## src/rtl/crossbar_allocator.sv

```systemverilog
// crossbar_allocator: per-output round-robin arbiters with wormhole locking for a 5-port router.
// Optional per-output stall watchdog is compiled in when CBA_WATCHDOG_EN is defined.
module crossbar_allocator #(
  parameter int NUM_PORTS = 5,
  parameter int TIMEOUT   = 64
) (
  input  logic                     clk,
  input  logic                     rst,
  input  logic [NUM_PORTS-1:0]     req_valid,
  input  logic [NUM_PORTS-1:0]     req_head,
  input  logic [NUM_PORTS-1:0]     req_tail,
  input  logic [3*NUM_PORTS-1:0]   req_dest,
  input  logic [NUM_PORTS-1:0]     out_ready,
  output logic [NUM_PORTS-1:0]     grant,
  output logic [2:0]               north_out_select,
  output logic [2:0]               east_out_select,
  output logic [2:0]               south_out_select,
  output logic [2:0]               west_out_select,
  output logic [2:0]               local_out_select,
  output logic                     watchdog_err
);

  localparam logic [2:0] SEL_IDLE  = 3'b111;
  localparam logic [2:0] LAST_PORT = 3'(NUM_PORTS - 1);

  typedef enum logic {IDLE = 1'b0, LOCKED = 1'b1} state_e;

  state_e               state_q [NUM_PORTS];
  state_e               state_d [NUM_PORTS];
  logic [2:0]           owner_q [NUM_PORTS];
  logic [2:0]           owner_d [NUM_PORTS];
  logic [2:0]           ptr_q   [NUM_PORTS];
  logic [2:0]           ptr_d   [NUM_PORTS];
  logic [2:0]           sel_q   [NUM_PORTS];
  logic [2:0]           sel_d   [NUM_PORTS];
  logic [2:0]           win_s   [NUM_PORTS];
  logic [NUM_PORTS-1:0] elig_s  [NUM_PORTS];
  logic [NUM_PORTS-1:0] busy_s, grant_s, xfer_s, tail_s, found_s, force_s;
  logic                 match_s;

  function automatic logic [2:0] next_port(input logic [2:0] p);
    if (p >= LAST_PORT) begin
      return 3'd0;
    end else begin
      return p + 3'd1;
    end
  endfunction

  // Ownership map, per-output transfer detection and the combinational pop strobes.
  always_comb begin
    busy_s  = '0;
    grant_s = '0;
    xfer_s  = '0;
    tail_s  = '0;
    match_s = 1'b0;
    for (int o = 0; o < NUM_PORTS; o++) begin
      for (int i = 0; i < NUM_PORTS; i++) begin
        match_s    = (state_q[o] == LOCKED) && (owner_q[o] == 3'(i));
        busy_s[i]  = busy_s[i] | match_s;
        xfer_s[o]  = xfer_s[o] | (match_s & req_valid[i] & out_ready[o]);
        tail_s[o]  = tail_s[o] | (match_s & req_tail[i]);
        grant_s[i] = grant_s[i] | (match_s & req_valid[i] & out_ready[o]);
      end
    end
  end

  // Eligible head flits per output and the round-robin winner starting at ptr.
  always_comb begin
    int idx;
    idx = 0;
    for (int o = 0; o < NUM_PORTS; o++) begin
      found_s[o] = 1'b0;
      win_s[o]   = 3'd0;
      for (int i = 0; i < NUM_PORTS; i++) begin
        elig_s[o][i] = req_valid[i] & req_head[i] & ~busy_s[i] &
                       (req_dest[3*i +: 3] == 3'(o));
      end
      for (int k = 0; k < NUM_PORTS; k++) begin
        idx = (int'(ptr_q[o]) + k) % NUM_PORTS;
        if (!found_s[o] && elig_s[o][idx]) begin
          found_s[o] = 1'b1;
          win_s[o]   = 3'(idx);
        end else begin
          win_s[o]   = win_s[o];
        end
      end
    end
  end

`ifdef CBA_WATCHDOG_EN
  localparam int             CW         = $clog2(TIMEOUT + 1);
  localparam logic [CW-1:0]  STALL_LAST = CW'(TIMEOUT - 1);

  logic [CW-1:0] cnt_q [NUM_PORTS];
  logic [CW-1:0] cnt_d [NUM_PORTS];
  logic          wd_q, wd_d;

  // Stall counters: the cycle that would reach TIMEOUT forces the output back to IDLE.
  always_comb begin
    wd_d = 1'b0;
    for (int o = 0; o < NUM_PORTS; o++) begin
      cnt_d[o]   = '0;
      force_s[o] = 1'b0;
      if ((state_q[o] == LOCKED) && !xfer_s[o]) begin
        if (cnt_q[o] >= STALL_LAST) begin
          force_s[o] = 1'b1;
          wd_d       = 1'b1;
        end else begin
          cnt_d[o]   = cnt_q[o] + CW'(1);
        end
      end else begin
        cnt_d[o] = '0;
      end
    end
  end

  // Watchdog state registers.
  always_ff @(posedge clk or posedge rst) begin
    if (rst) begin
      wd_q <= 1'b0;
      for (int o = 0; o < NUM_PORTS; o++) cnt_q[o] <= '0;
    end else begin
      wd_q <= wd_d;
      for (int o = 0; o < NUM_PORTS; o++) cnt_q[o] <= cnt_d[o];
    end
  end

  assign watchdog_err = wd_q;
`else
  // Without the watchdog a lock is only ever released by its tail flit.
  always_comb force_s = '0;

  assign watchdog_err = 1'b0;
`endif

  // Per-output IDLE/LOCKED next state; select follows the next state so it lines up with transfers.
  always_comb begin
    for (int o = 0; o < NUM_PORTS; o++) begin
      state_d[o] = state_q[o];
      owner_d[o] = owner_q[o];
      ptr_d[o]   = ptr_q[o];
      case (state_q[o])
        IDLE: begin
          if (found_s[o]) begin
            state_d[o] = LOCKED;
            owner_d[o] = win_s[o];
            ptr_d[o]   = next_port(win_s[o]);
          end else begin
            state_d[o] = IDLE;
          end
        end
        LOCKED: begin
          if ((xfer_s[o] && tail_s[o]) || force_s[o]) begin
            state_d[o] = IDLE;
          end else begin
            state_d[o] = LOCKED;
          end
        end
        default: state_d[o] = IDLE;
      endcase
      sel_d[o] = (state_d[o] == LOCKED) ? owner_d[o] : SEL_IDLE;
    end
  end

  // Arbiter state and registered select codes.
  always_ff @(posedge clk or posedge rst) begin
    if (rst) begin
      for (int o = 0; o < NUM_PORTS; o++) begin
        state_q[o] <= IDLE;
        owner_q[o] <= 3'd0;
        ptr_q[o]   <= 3'd0;
        sel_q[o]   <= SEL_IDLE;
      end
    end else begin
      for (int o = 0; o < NUM_PORTS; o++) begin
        state_q[o] <= state_d[o];
        owner_q[o] <= owner_d[o];
        ptr_q[o]   <= ptr_d[o];
        sel_q[o]   <= sel_d[o];
      end
    end
  end

  assign grant            = grant_s;
  assign north_out_select = sel_q[0];
  assign east_out_select  = sel_q[1];
  assign south_out_select = sel_q[2];
  assign west_out_select  = sel_q[3];
  assign local_out_select = sel_q[4];

endmodule

```

## config.mk

```make
export PLATFORM = asap7
export DESIGN_NAME = crossbar_allocator
export DESIGN_NICKNAME = d
export VERILOG_FILES = /design/src/rtl/crossbar_allocator.sv
export SDC_FILE = /design/constraint.sdc
export NUM_CORES = 1
export LEC_CHECK = 0
export BUFFER_PORTS_ARGS = -buffer_cell BUFx4_ASAP7_75t_R
export CORE_ASPECT_RATIO = 0.5
export CORE_MARGIN = 2
export CORE_UTILIZATION = 56
export CORNER = BC
export CTS_CLUSTER_SIZE = 24
export DETAILED_ROUTE_END_ITERATION = 8
export GPL_TIMING_DRIVEN = 0
export PLACE_DENSITY = 0.8
export REMOVE_ABC_BUFFERS = 1
export SKIP_CTS_REPAIR_TIMING = 1
export SYNTH_ARGS = -nofsm -noshare
export SYNTH_HDL_FRONTEND = slang
export SYNTH_SLANG_ARGS = --single-unit
```

## constraint.sdc

```tcl
# times in ps, capacitances in fF
create_clock -name clk -period 357 [get_ports clk]
set_input_delay 71.4 -clock clk [delete_from_list [all_inputs] [get_ports clk]]
set_output_delay 71.4 -clock clk [all_outputs]
set_load 5 [all_outputs]
```

; ---- Word-level counts from Yosys, hierarchy flattened
; Index checks and enable logic that the tools add are counted.
[totals]
reg_bits = 50
elab_cells = 585
[op_classes]
n_div = 25
reduce_logical = 85
n_addsub = 25
n_lt_le_gt_ge = 30
n_eq_ne = 40
mux = 160
bitwise = 200
[op_table]
columns = cell, n
row1 = $lt A32 B5 Y1 const B, 25
row2 = $mod A32 B4 Y32 const B, 20
row3 = $mod A4 B4 Y32 const B, 5
row4 = $mux W3, 45
row5 = $and A1 B1 Y1, 110
row6 = $mux W1, 85
row7 = $or A1 B1 Y1, 80
row8 = $bmux W1 S3, 25
row9 = $eq A3 B2 Y1 const B, 20
row10 = $logic_and A1 B1 Y1, 50
row11 = $add A3 B2 Y4 const B, 10
row12 = $eq A3 B1 Y1 const B, 10
row13 = $eq A3 B3 Y1 const B, 10
row14 = $logic_not A3 Y1, 10
row15 = $add A3 B1 Y4 const B, 5
row16 = $add A3 B3 Y4 const B, 5
row17 = $logic_not A1 Y1, 20
row18 = $add A3 B1 Y3 const B, 5
row19 = $ge A3 B3 Y1 const B, 5
row20 = $not A1 Y1, 10
row21 = $pmux W1 S2, 5
row22 = $reduce_and A2 Y1, 5

; ---- Longest topological paths before layout
; Gate-level depths: netlist of the first run.
[depth]
ltp_word = 28
mapped_depth = 15
depth_no_buf = 11

; ---- Worst setup path after synthesis of the first run
; No wires, ideal clock.
[synth_path]
path_type = reg-to-reg
from = register owner_q[11] (netlist name)
to = register ptr_q[13] (netlist name)
path_stages_with_launch = 13
path_slack_ps = 1.8
t_arrival_ps = 340.6
synth_period_minus_slack_ps = 355.2
path_cell_list = DFFASRHQNx1 > INVx1 > OR4x1 > AND5x1 > BUFx3 > AND4x1 > AOI22x1 > AO32x1 > AND4x1 > AO32x1 > OR4x1 > XOR2x2 > OA21x2
[synth_via]
elab_chain_cells = 27
word_cells_on_any_way = 82
cone_classes = add/sub (1) / order compare (1) / eq/ne (4) / mux (26) / bitwise (35) / reduce/logical (15)
[synth_rtl]
columns = element, line
row1 = start: declaration, 30  ; logic [2:0] owner_q [NUM_PORTS];
row2 = start signal: indexed assignment, 177  ; owner_q[o] <= owner_d[o];
row3 = $eq A3 B1 Y1 (tied with other cells), 58  ; match_s = (state_q[o] == LOCKED) && (owner_q[o] == 3'(i));
row4 = $logic_and A1 B1 Y1, 58
row5 = $or A1 B1 Y1 (4 in series), 59  ; busy_s[i] = busy_s[i] | match_s;
row6 = $not A1 Y1, 75  ; elig_s[o][i] = req_valid[i] & req_head[i] & ~busy_s[i] &
row7 = $and A1 B1 Y1 (2 in series), 75
row8 = $bmux W1 S3, 80  ; if (!found_s[o] && elig_s[o][idx]) begin
row9 = $mux W1 (implied by the code) (2 in series), 80
row10 = $mux W1, 80
row11 = (+6 left out), --
row12 = $logic_not A1 Y1, 80
row13 = $logic_and A1 B1 Y1, 80
row14 = $mux W1, 80
row15 = $logic_not A1 Y1, 80
row16 = $logic_and A1 B1 Y1, 80
row17 = $mux W3, 80
row18 = $add A3 B1 Y3 or $ge A3 B3 Y1 (tied branches), "45, 42"
row19 = $mux W3, 42  ; if (p >= LAST_PORT) begin
row20 = end signal: indexed assignment, 178  ; ptr_q[o] <= ptr_d[o];
row21 = end: declaration, 32  ; logic [2:0] ptr_q [NUM_PORTS];
; Parallel ways exist; a longest one is shown, timed or not. The select of a mux whose other input is x is not followed.
; A chain may end at the register's enable or synchronous reset.

; ---- Worst setup path after layout of the first run
[layout_path]
from = register owner_q[3] (netlist name)
to = register ptr_q[13] (netlist name)
[layout_via]
elab_chain_cells = 25
word_cells_on_any_way = 72
cone_classes = add/sub (1) / order compare (1) / eq/ne (4) / mux (26) / bitwise (25) / reduce/logical (15)
[layout_rtl]
columns = element, line
row1 = $eq A3 B1 Y1 (tied with other cells), 58
row2 = $logic_and A1 B1 Y1, 58
row3 = $or A1 B1 Y1 (2 in series), 59
row4 = $not A1 Y1, 75
row5 = $and A1 B1 Y1 (2 in series), 75
row6 = $bmux W1 S3, 80
row7 = $mux W1 (implied by the code) (2 in series), 80
row8 = $mux W1, 80
row9 = (+6 left out), --
row10 = $logic_not A1 Y1, 80
row11 = $logic_and A1 B1 Y1, 80
row12 = $mux W1, 80
row13 = $logic_not A1 Y1, 80
row14 = $logic_and A1 B1 Y1, 80
row15 = $mux W3, 80
row16 = $add A3 B1 Y3 or $ge A3 B3 Y1 (tied branches), "45, 42"
row17 = $mux W3, 42
; Parallel ways exist; a longest one is shown, timed or not. The select of a mux whose other input is x is not followed.

==> out/metrics.yaml, run 1 <==
outcome: "finished with violations"
violations: "negative setup slack"
wl_m3_mm: 1.38
diodes: 0
grtUsageTotal_pct: 9.62
crit_path_top_delay_cell: "DFFASRHQNx1"
regToRegStartpoint: "owner_q[3]"
postSynthAreaPerCell_um2: 0.116
rsz0062_at_grt: "true"
hold_viol: 0
finalMaxSlewViolations: 0
p_leak_nw: 92.1
clock_sinks: 50
wl_m4_um: 433
port_buffers: 56
required_ps: 392
clk_pin_slew_ps: 24
coreArea_um2: 182
start_util_pct: 57.4
fin_crit_ps: 371
tightest_slew_ps: 112
gp_congestion: 0.663
cap_violations: 0
crit_path_max_incr_delay_ps: 49
p_int_mw: 0.844
synthArstFlopShare_pct: 100
clock_path_buffers: 2
vias_per_cell: 8.71
h-tree-depth: 2
utilization_pct: 68.4
syn_inst: 902
yosysTopAreaCellShare_pct: 18.2
peakVddDrop_v: 0.00564
cts_root_buffer: "BUFx4"
crit_path_start: "owner_q[3]"
grt_pass1_vias: 8169
pwr-share-seq_pct: 18.1
busiest_layer: "M2"
yosys-top-cells-area: "DFFASRHQNx1 18%, AND3x1 6.7%, NAND2x1 6.0%"
yosys_warnings: 1
p_total_mw: 1.61
crit_path_start_kind: "flip-flop"
firstDrtPassIters: 4
endpoint: "ptr_q[13]"
m2_length_um: 907
ys.flop_type: "DFFASRHQNx1"
swShare_pct: 47.5
syn_area_um2: 104
power_switching_mw: 0.763
vias: 10100
final_nets: 1127
slew_headroom_pct: 65.1
boundaryPins: 58
hpwl_mm: 2.09
setup_viol_count_final: 11
clockPowerShare_pct: 8.4
critical_path_arrival_ps: 406
drive_gt1_share_pct: 37.8
drc_errors: 0
dieArea_um2: 318
grt-ovfl-total: 0
whs_ps: 42.3
crit_type: "flip-flop to flip-flop"
die_h_um: 13.7
fmax_mhz: 2690
nFillCells: 936
min_period_over_period_pct: 104
syn2layout_area_growth_pct: 19.2
p_comb_share_pct: 73.5
m3_usage_pct: 19.4
rows: 35
dieWidth_um: 23.3
synth-seq-cells: 50
yosysSeqAreaShare_pct: 18.2
grt_pass1_wl_mm: 4.07
r2r_slack_ps: -14
hp-class: "primary input to async pin"
wl_mm: 2.83
yosysTopAreaCell: "DFFASRHQNx1"
grt_start_max_net_pins: 27
final_common_cell: "BUFx3"
setup_slack_ps: -14.3
preCtsSetupSlack_ps: -69.0
cts_buffers: 5
cts_tree: "done"
crit_path_end_kind: "flip-flop"
power.density_nw_per_um2: 12900
clock_latency_ps: 47
wl_per_cell_um: 2.44
grt.m4_usage_pct: 2.75
fin_skew_ps: 3.89
drtAntennaViolNets: 0
final_cell_mix: "108 x BUFx3, 78 x INVx1, 78 x AND3x1"
cp_max_fo: 6
worstPathCellList: "BUFx3 > AND2x4 > AND3x1 > OR5x2 > OR3x1 > AO221x1 > AO32x1 > AND4x2 > OA211x2 > OR4x1 > XOR2x2 > OA21x2"
r2r-end: "ptr_q[13]"
ys_types: 51
drt_iter0_drc: 211
r2r_cells: 12
m2_usage_pct: 22.4
==> sequential cells by signal, indices dropped and copies added (netlist names) <==
signal and count:
owner_q 15, south_out_select 3, ptr_q 15, state_q 5
east_out_select 3, north_out_select 3, west_out_select 3, local_out_select 3
==> worst max-delay path: cells and delay by family, from the launching register on <==
kind	cells	cell delay [ps]
AO/OA/AOI/OAI	4	98
XOR/XNOR	1	28
buffers and inverters	1	18
flip-flops	1	49
AND/OR/NAND/NOR	6	161
==> power by group through the flow <==
stage	sequential, mW	clock, mW	combinational, mW
after CTS	0.331	0.135	0.962
final	0.291	0.134	1.18
after global routing	0.294	0.142	1.22
after global placement	0.337	0	0.948
after floorplan	0.327	0	0.812
after detailed placement	0.337	0	0.957
==> stage by stage <==
step | instance area, um^2 | std cells | setup TNS (ps)
CTS | 111 | 1040 | -1428
floorplan | 102 | 905 | -213
global placement | 110 | 1031 | -1336
detailed placement | 111 | 1032 | -1387
finish | 124 | 1161 | -51.9
global route | 124 | 1161 | -109
==> synth_stat cells, drive strengths merged, types with 14 or more instances <==
cell type and instances:
AOI21 18, DFFASRHQN 50, OAI21 26, AO21 44
AO221 19, OR2 29, AND3 80, BUF 46
OR4 44, OA21 35, OA211 15, NAND2 72
AND4 40, OR3 57, AO32 17, NOR2 42
INV 90, AND2 47, OR5 14
==> logic make-up (layout without fill, tap and decap cells) <==
kind of cell	Yosys count	in the layout	synth area share (%)
XOR/XNOR	16	16	2.46
other	2	51	0.0839
AO/OA/AOI/OAI	239	239	29.3
adder cells (fa/ha/maj)	4	4	0.503
flip-flops	50	50	18.2
buffers and inverters	136	275	7.73
AND/OR/NAND/NOR	455	456	41.7
==> how the worst min path moves through the flow <==
stage	startpoint	endpoint	slack (ps)	depth (start not counted)
6_report	rst	ptr_q[5]	42	2
5_1_grt	rst	ptr_q[4]	44	2
4_1_cts	rst	ptr_q[4]	45	2
3_5_place_dp	ptr_q[12]	ptr_q[12]	57	1
3_3_place_gp	owner_q[13]	owner_q[13]	56	3
2_1_floorplan	ptr_q[12]	ptr_q[12]	53	1
==> layer usage <==
metal / vias up / share of wire (%)
M1: 3705 / -
M4: 120 / 15
M3: 951 / 49
M5: 12 / 3.5
M6: 0 / 0.32
M7: - / 0
M2: 5320 / 32
==> area by class of cell <==
type / count / area, um^2 / area share (%)
clock inverter: 2 / 0.175 / 0.141
tie: 51 / 2.23 / 1.79
clock buffer: 6 / 0.744 / 0.598
inverter: 90 / 4.18 / 3.37
tap: 70 / 2.04 / 1.64
sequential: 50 / 19.0 / 15.2
multi-input combinational: 715 / 78.8 / 63.4
timing repair buffer: 177 / 17.2 / 13.9
Power figures use the tool's default switching activity.
==> inputs of run 2 (changes only) <==
- CORE_ASPECT_RATIO: 0.5 -> 0.9
- PLACE_DENSITY: 0.8 -> 0.91
==> out/metrics.yaml, run 2 (synthesis gave the netlist of run 1 again) <==
clock_path_buffers: 2  # unchanged
h-tree-depth: 2  # unchanged
outcome: "finished with violations"  # unchanged
layoutNonFillerInstCount: 1189  # was 1161
tightest_slew_ps: 106  # was 112 ps
cp_max_fo: 10  # was 6
clockPowerShare_pct: 7.6  # was 8.4%
drtAntennaViolNets: 0  # unchanged
required_ps: 398  # was 392 ps
cap_violations: 0  # unchanged
start_util_pct: 57.4  # about the same
setup_viol_count_final: 18  # was 11
crit_path_start_kind: "flip-flop"  # unchanged
clock_latency_ps: 50  # was 47 ps
nFillCells: 762  # was 936
r2r_cells: 11  # was 12
worstPathCellList: "INVx1 > AND3x1 > NOR2x1 > AND3x1 > AOI211x1 > AOI221x1 > OR3x2 > OR3x1 > AND5x2 > XOR2x2 > OA21x2"  # was BUFx3 > AND2x4 > AND3x1 > OR5x2 > OR3x1 > AO221x1 > AO32x1 > AND4x2 > OA211x2 > OR4x1 > XOR2x2 > OA21x2
fin_skew_ps: 5.72  # was 3.89 ps
regToRegStartpoint: "ptr_q[1]"  # was owner_q[3]
final_cell_mix: "112 x BUFx3, 78 x INVx1, 74 x AND3x1"  # was 108 x BUFx3, 78 x INVx1, 78 x AND3x1
port_buffers: 56  # unchanged
violations: "negative setup slack"  # unchanged
dieWidth_um: 18.4  # was 23.3 um
final_common_cell: "BUFx3"  # unchanged
die_h_um: 16.9  # was 13.7 um
grt_pass1_wl_mm: 4.04  # was 4.07 mm
final_nets: 1131  # was 1127
drive_gt1_share_pct: 38.3  # was 37.8%
whs_ps: 40.8  # was 42.3 ps
syn2layout_area_growth_pct: 20.5  # was 19.2%
boundaryPins: 58  # unchanged
rows: 47  # was 35
wl_per_cell_um: 2.55  # was 2.44 um
path_common_cell: "AND3x1"
fmax_mhz: 2660  # was 2690 MHz
crit_path_top_delay_cell: "DFFASRHQNx1"  # unchanged
crit_path_max_incr_delay_ps: 58  # was 49 ps
gp_congestion: 0.616  # was 0.663
pwr-share-seq_pct: 17.5  # was 18.1%
cts_root_buffer: "BUFx4"  # unchanged
slew_headroom_pct: 66.8  # was 65.1%
hold_viol: 0  # unchanged
grt_start_max_net_pins: 27  # unchanged
coreArea_um2: 182  # about the same
cts_buffers: 5  # unchanged
dieArea_um2: 312  # was 318 um^2
p_total_mw: 1.68  # was 1.61 mW
rsz0062_at_grt: "true"  # unchanged
r2r-end: "ptr_q[1]"  # was ptr_q[13]
crit_path_end_kind: "flip-flop"  # unchanged
peakVddDrop_v: 0.00475  # was 0.00564 V
hpwl_mm: 2.06  # was 2.09 mm
power.density_nw_per_um2: 13300  # was 12900 nW/um^2
diodes: 0  # unchanged
clock_sinks: 50  # unchanged
critical_path_arrival_ps: 418  # was 406 ps
fin_crit_ps: 377  # was 371 ps
crit_type: "flip-flop to flip-flop"  # unchanged
grt_pass1_vias: 8120  # was 8169
min_period_over_period_pct: 105  # was 104%
top_regs: "owner_q: 15 flops, ptr_q: 15 flops, state_q: 5 flops"  # unchanged
drt_iter0_drc: 344  # was 211
wl_mm: 3.04  # was 2.83 mm
finalMaxSlewViolations: 0  # unchanged
clk_pin_slew_ps: 29  # was 24 ps
drc_errors: 0  # unchanged
p_comb_share_pct: 74.9  # was 73.5%
grtUsageTotal_pct: 9.67  # was 9.62%
firstDrtPassIters: 4  # unchanged
dp.cells: 1056  # was 1032
p_int_mw: 0.867  # was 0.844 mW
p_leak_nw: 91.7  # was 92.1 nW
vias: 10600  # was 10100
r2r_slack_ps: -20  # was -14 ps
power_switching_mw: 0.809  # was 0.763 mW
swShare_pct: 48.3  # was 47.5%
tns_ps: -112  # was -51.9 ps
grt-ovfl-total: 0  # unchanged
hp-class: "primary input to async pin"  # unchanged
setup_slack_ps: -19.5  # was -14.3 ps
cts_tree: "done"  # unchanged
vias_per_cell: 8.89  # was 8.71
## run 2: cell count changes in the layout (fill, tap and decap cells not counted), sizes merged
cell / before / now
CKINVDC: 0 / 2
AND5: 11 / 12
INV: 92 / 91
OAI21: 26 / 27
OR4: 44 / 45
## run 2: layer usage
layer  track usage (%)  wire, um
M2                23.1       901
M3                19.6      1520
M4                2.08       520
M5                1.84        89
M6                   0         1
M7                   0         0
## run 2: power by group through the flow
stage	clock network [mW]	logic, mW	registers, mW
after floorplan	0	0.812	0.327
after global placement	0	0.941	0.338
after detailed placement	0	0.952	0.338
after CTS	0.127	0.955	0.331
after global routing	0.133	1.28	0.295
final	0.127	1.26	0.293
## run 2: area by class of cell
class                           count  area, um^2  share of cell area (%)
Timing Repair Buffer              178        17.1                    13.6
Multi-Input combinational cell    718        79.2                    63.0
Tie cell                           51        2.23                    1.77
Tap cell                           94        2.74                    2.18
Inverter                           90        4.17                    3.32
Sequential cell                    50        19.0                    15.1
Clock buffer                        5       0.510                   0.406
Clock inverter                      3       0.744                   0.592
## run 2: through the flow
step                worst slack (ps)  area (um^2)  utilization (%)
global route                   -21.2          126             69.2
finish                         -19.5          126             69.2
floorplan                      -26.3          102                -
CTS                            -71.7          113             62.0
global placement               -63.5          111             61.1
detailed placement             -66.2          111             61.3
## run 2: critical path: cells and delay by family, from the launching register on
kind	cells	cell delay [ps]
DFF	1	58
and+or+nand+nor	6	186
xor gates and xnor gates	1	26
buffers and inverters	1	36
AOI/OAI and AO/OA	3	55
## run 2: worst max path at each step
stage                           from                   to  cells after the start
after detailed placement  state_q[0]  north_out_select[2]                     11
final                       ptr_q[1]             ptr_q[1]                     11
after global routing        ptr_q[1]             ptr_q[1]                     11
after CTS                 state_q[0]  north_out_select[2]                     11
after floorplan           state_q[0]            ptr_q[13]                     11
after global placement    state_q[0]  north_out_select[2]                     11
==> inputs of run 3 (changes only) <==
- CORE_UTILIZATION: 56 -> 57
- CTS_BUF_LIST: not set -> BUFx8_ASAP7_75t_R
- PLACE_DENSITY: 0.91 -> 0.92
==> out/metrics.yaml, run 3 (synthesis gave the netlist of run 1 again) <==
outcome: "finished with violations"  # unchanged
violations: "negative setup slack"  # unchanged
drive_gt1_share_pct: 38.1  # was 38.3%
grt-ovfl-total: 0  # unchanged
drtAntennaViolNets: 0  # unchanged
power.density_nw_per_um2: 13400  # was 13300 nW/um^2
cts_tree: "done"  # unchanged
clock_path_buffers: 2  # unchanged
cts_buffers: 5  # unchanged
tightest_slew_ps: 103  # was 106 ps
m2_length_um: 904  # was 901 um
setup_slack_ps: -13.1  # was -19.5 ps
clockPowerShare_pct: 9.4  # was 7.6%
path_common_cell: "BUFx3"  # was AND3x1
peakVddDrop_v: 0.00585  # was 0.00475 V
clock_latency_ps: 41  # was 50 ps
coreArea_um2: 176  # was 182 um^2
dieArea_um2: 307  # was 312 um^2
wl_per_cell_um: 2.50  # was 2.55 um
cts_root_buffer: "BUFx8"  # was BUFx4
h-tree-depth: 2  # unchanged
min_period_over_period_pct: 104  # was 105%
drc_errors: 0  # unchanged
p_leak_nw: 91.2  # was 91.7 nW
vias: 10500  # was 10600
path_buf_inv: 2  # was 1
wl_m3_mm: 1.43  # was 1.52 mm
r2r_slack_ps: -13  # was -20 ps
top_regs: "owner_q: 15 flops, ptr_q: 15 flops, state_q: 5 flops"  # unchanged
fin_skew_ps: 3.04  # was 5.72 ps
pwr-share-seq_pct: 17.7  # was 17.5%
slew_headroom_pct: 67.7  # was 66.8%
clock_sinks: 50  # unchanged
gp_congestion: 0.608  # was 0.616
crit_path_max_incr_delay_ps: 50  # was 58 ps
place_area_um2: 111  # about the same
crit_path_top_delay_cell: "DFFASRHQNx1"  # unchanged
boundaryPins: 58  # unchanged
wl_m4_um: 518  # was 520 um
grt_pass1_wl_mm: 4.00  # was 4.04 mm
power_switching_mw: 0.790  # was 0.809 mW
hold_viol: 0  # unchanged
path_delay_family: "simple AND/OR/NAND/NOR gates"  # unchanged
critical_path_arrival_ps: 398  # was 418 ps
p_int_mw: 0.879  # was 0.867 mW
p_total_mw: 1.67  # was 1.68 mW
clk_pin_slew_ps: 16  # was 29 ps
diodes: 0  # unchanged
rows: 46  # was 47
crit_type: "flip-flop to flip-flop"  # unchanged
fmax_mhz: 2700  # was 2660 MHz
p_comb_share_pct: 72.8  # was 74.9%
vias_per_cell: 8.87  # was 8.89
r2r_cells: 12  # was 11
nFillCells: 816  # was 762
hp-class: "primary input to async pin"  # unchanged
dieWidth_um: 18.3  # was 18.4 um
finalMaxSlewViolations: 0  # unchanged
grt_start_max_net_pins: 31  # was 27
design_area_um2: 125  # was 126 um^2
hpwl_mm: 2.06  # about the same
worstPathCellList: "BUFx3 > BUFx3 > AND4x1 > OR5x1 > OR2x2 > AO221x1 > AO32x1 > AND4x2 > OA211x2 > OR4x1 > XOR2x2 > OA21x2"  # was INVx1 > AND3x1 > NOR2x1 > AND3x1 > AOI211x1 > AOI221x1 > OR3x2 > OR3x1 > AND5x2 > XOR2x2 > OA21x2
cap_violations: 0  # unchanged
grt_pass1_vias: 7924  # was 8120
port_buffers: 56  # unchanged
setup_viol_count_final: 10  # was 18
grtUsageTotal_pct: 9.67  # about the same
r2r-end: "ptr_q[13]"  # was ptr_q[1]
crit_path_start_kind: "flip-flop"  # unchanged
final_common_cell: "BUFx3"  # unchanged
start_util_pct: 59.1  # was 57.4%
swShare_pct: 47.3  # was 48.3%
wl_mm: 2.95  # was 3.04 mm
regToRegStartpoint: "owner_q[1]"  # was ptr_q[1]
final_cell_mix: "105 x BUFx3, 76 x INVx1, 76 x AND3x1"  # was 112 x BUFx3, 78 x INVx1, 74 x AND3x1
required_ps: 384  # was 398 ps
dp.cells: 1054  # was 1056
drt_iter0_drc: 350  # was 344
final_nets: 1122  # was 1131
die_h_um: 16.8  # was 16.9 um
firstDrtPassIters: 6  # was 4
rsz0062_at_grt: "true"  # unchanged
layoutNonFillerInstCount: 1178  # was 1189
syn2layout_area_growth_pct: 19.8  # was 20.5%
crit_path_end_kind: "flip-flop"  # unchanged
fin_crit_ps: 370  # was 377 ps
cp_max_fo: 5  # was 10
## run 3: layout make-up
class                      instances  area, um^2  area share, %
clock buffer                       5       0.875          0.700
clock inverter                     3       0.744          0.595
inverter                          90        4.20           3.36
multi-input combinational        715        78.6           62.9
sequential                        50        19.0           15.2
tap                               92        2.68           2.15
tie                               51        2.23           1.78
timing repair buffer             172        16.7           13.3
## run 3: worst max-delay path by stage
stage | slack [ps] | from | end | cells past startpoint
after floorplan | -26 | state_q[0] | ptr_q[13] | 11
after CTS | -67 | state_q[0] | north_out_select[0] | 11
after detailed placement | -64 | state_q[0] | north_out_select[0] | 11
after global routing | -13 | owner_q[10] | ptr_q[13] | 11
final | -13 | owner_q[1] | ptr_q[13] | 12
after global placement | -61 | state_q[0] | north_out_select[2] | 11
## run 3: power groups by stage
stage               clock [mW]  sequential [mW]  combinational, mW
floorplan                    0            0.327              0.812
global placement             0            0.339              0.937
detailed placement           0            0.338              0.950
CTS                      0.156            0.334              0.952
global route             0.165            0.298               1.24
finish                   0.157            0.296               1.22
## run 3: worst register-to-register path: stages, from the launching register on
cell and delay [ps]:
DFFASRHQNx1 50, BUFx3 22, BUFx3 15, AND4x1 17, OR5x1 45, OR2x2 26
AO221x1 26, AO32x1 31, AND4x2 22, OA211x2 29, OR4x1 33, XOR2x2 27
OA21x2 15
## run 3: metrics by stage
| stage | TNS, ps | util, % | hold slack (ps) | setup slack [ps] |
|---|---|---|---|---|
| after floorplan | -213 | - | 53.3 | -26.3 |
| after global placement | -1242 | 62.9 | 56.8 | -61.2 |
| after detailed placement | -1370 | 63.1 | 58.1 | -63.7 |
| after CTS | -1435 | 64.0 | 51.3 | -67.4 |
| after global routing | -68.8 | 70.9 | 48.9 | -13.1 |
| final | -36.4 | 70.9 | 49.5 | -13.1 |
## run 3: metal layers
layer / part of all wire (%) / GRT usage, % / vias up
M5: 3.1 / 1.86 / 4
M2: 31 / 22.9 / 5448
M3: 49 / 19.1 / 1202
M7: 0.068 / 0.0186 / -
M4: 18 / 2.79 / 105
M6: 0.034 / 0.0198 / 2
M1: - / - / 3693
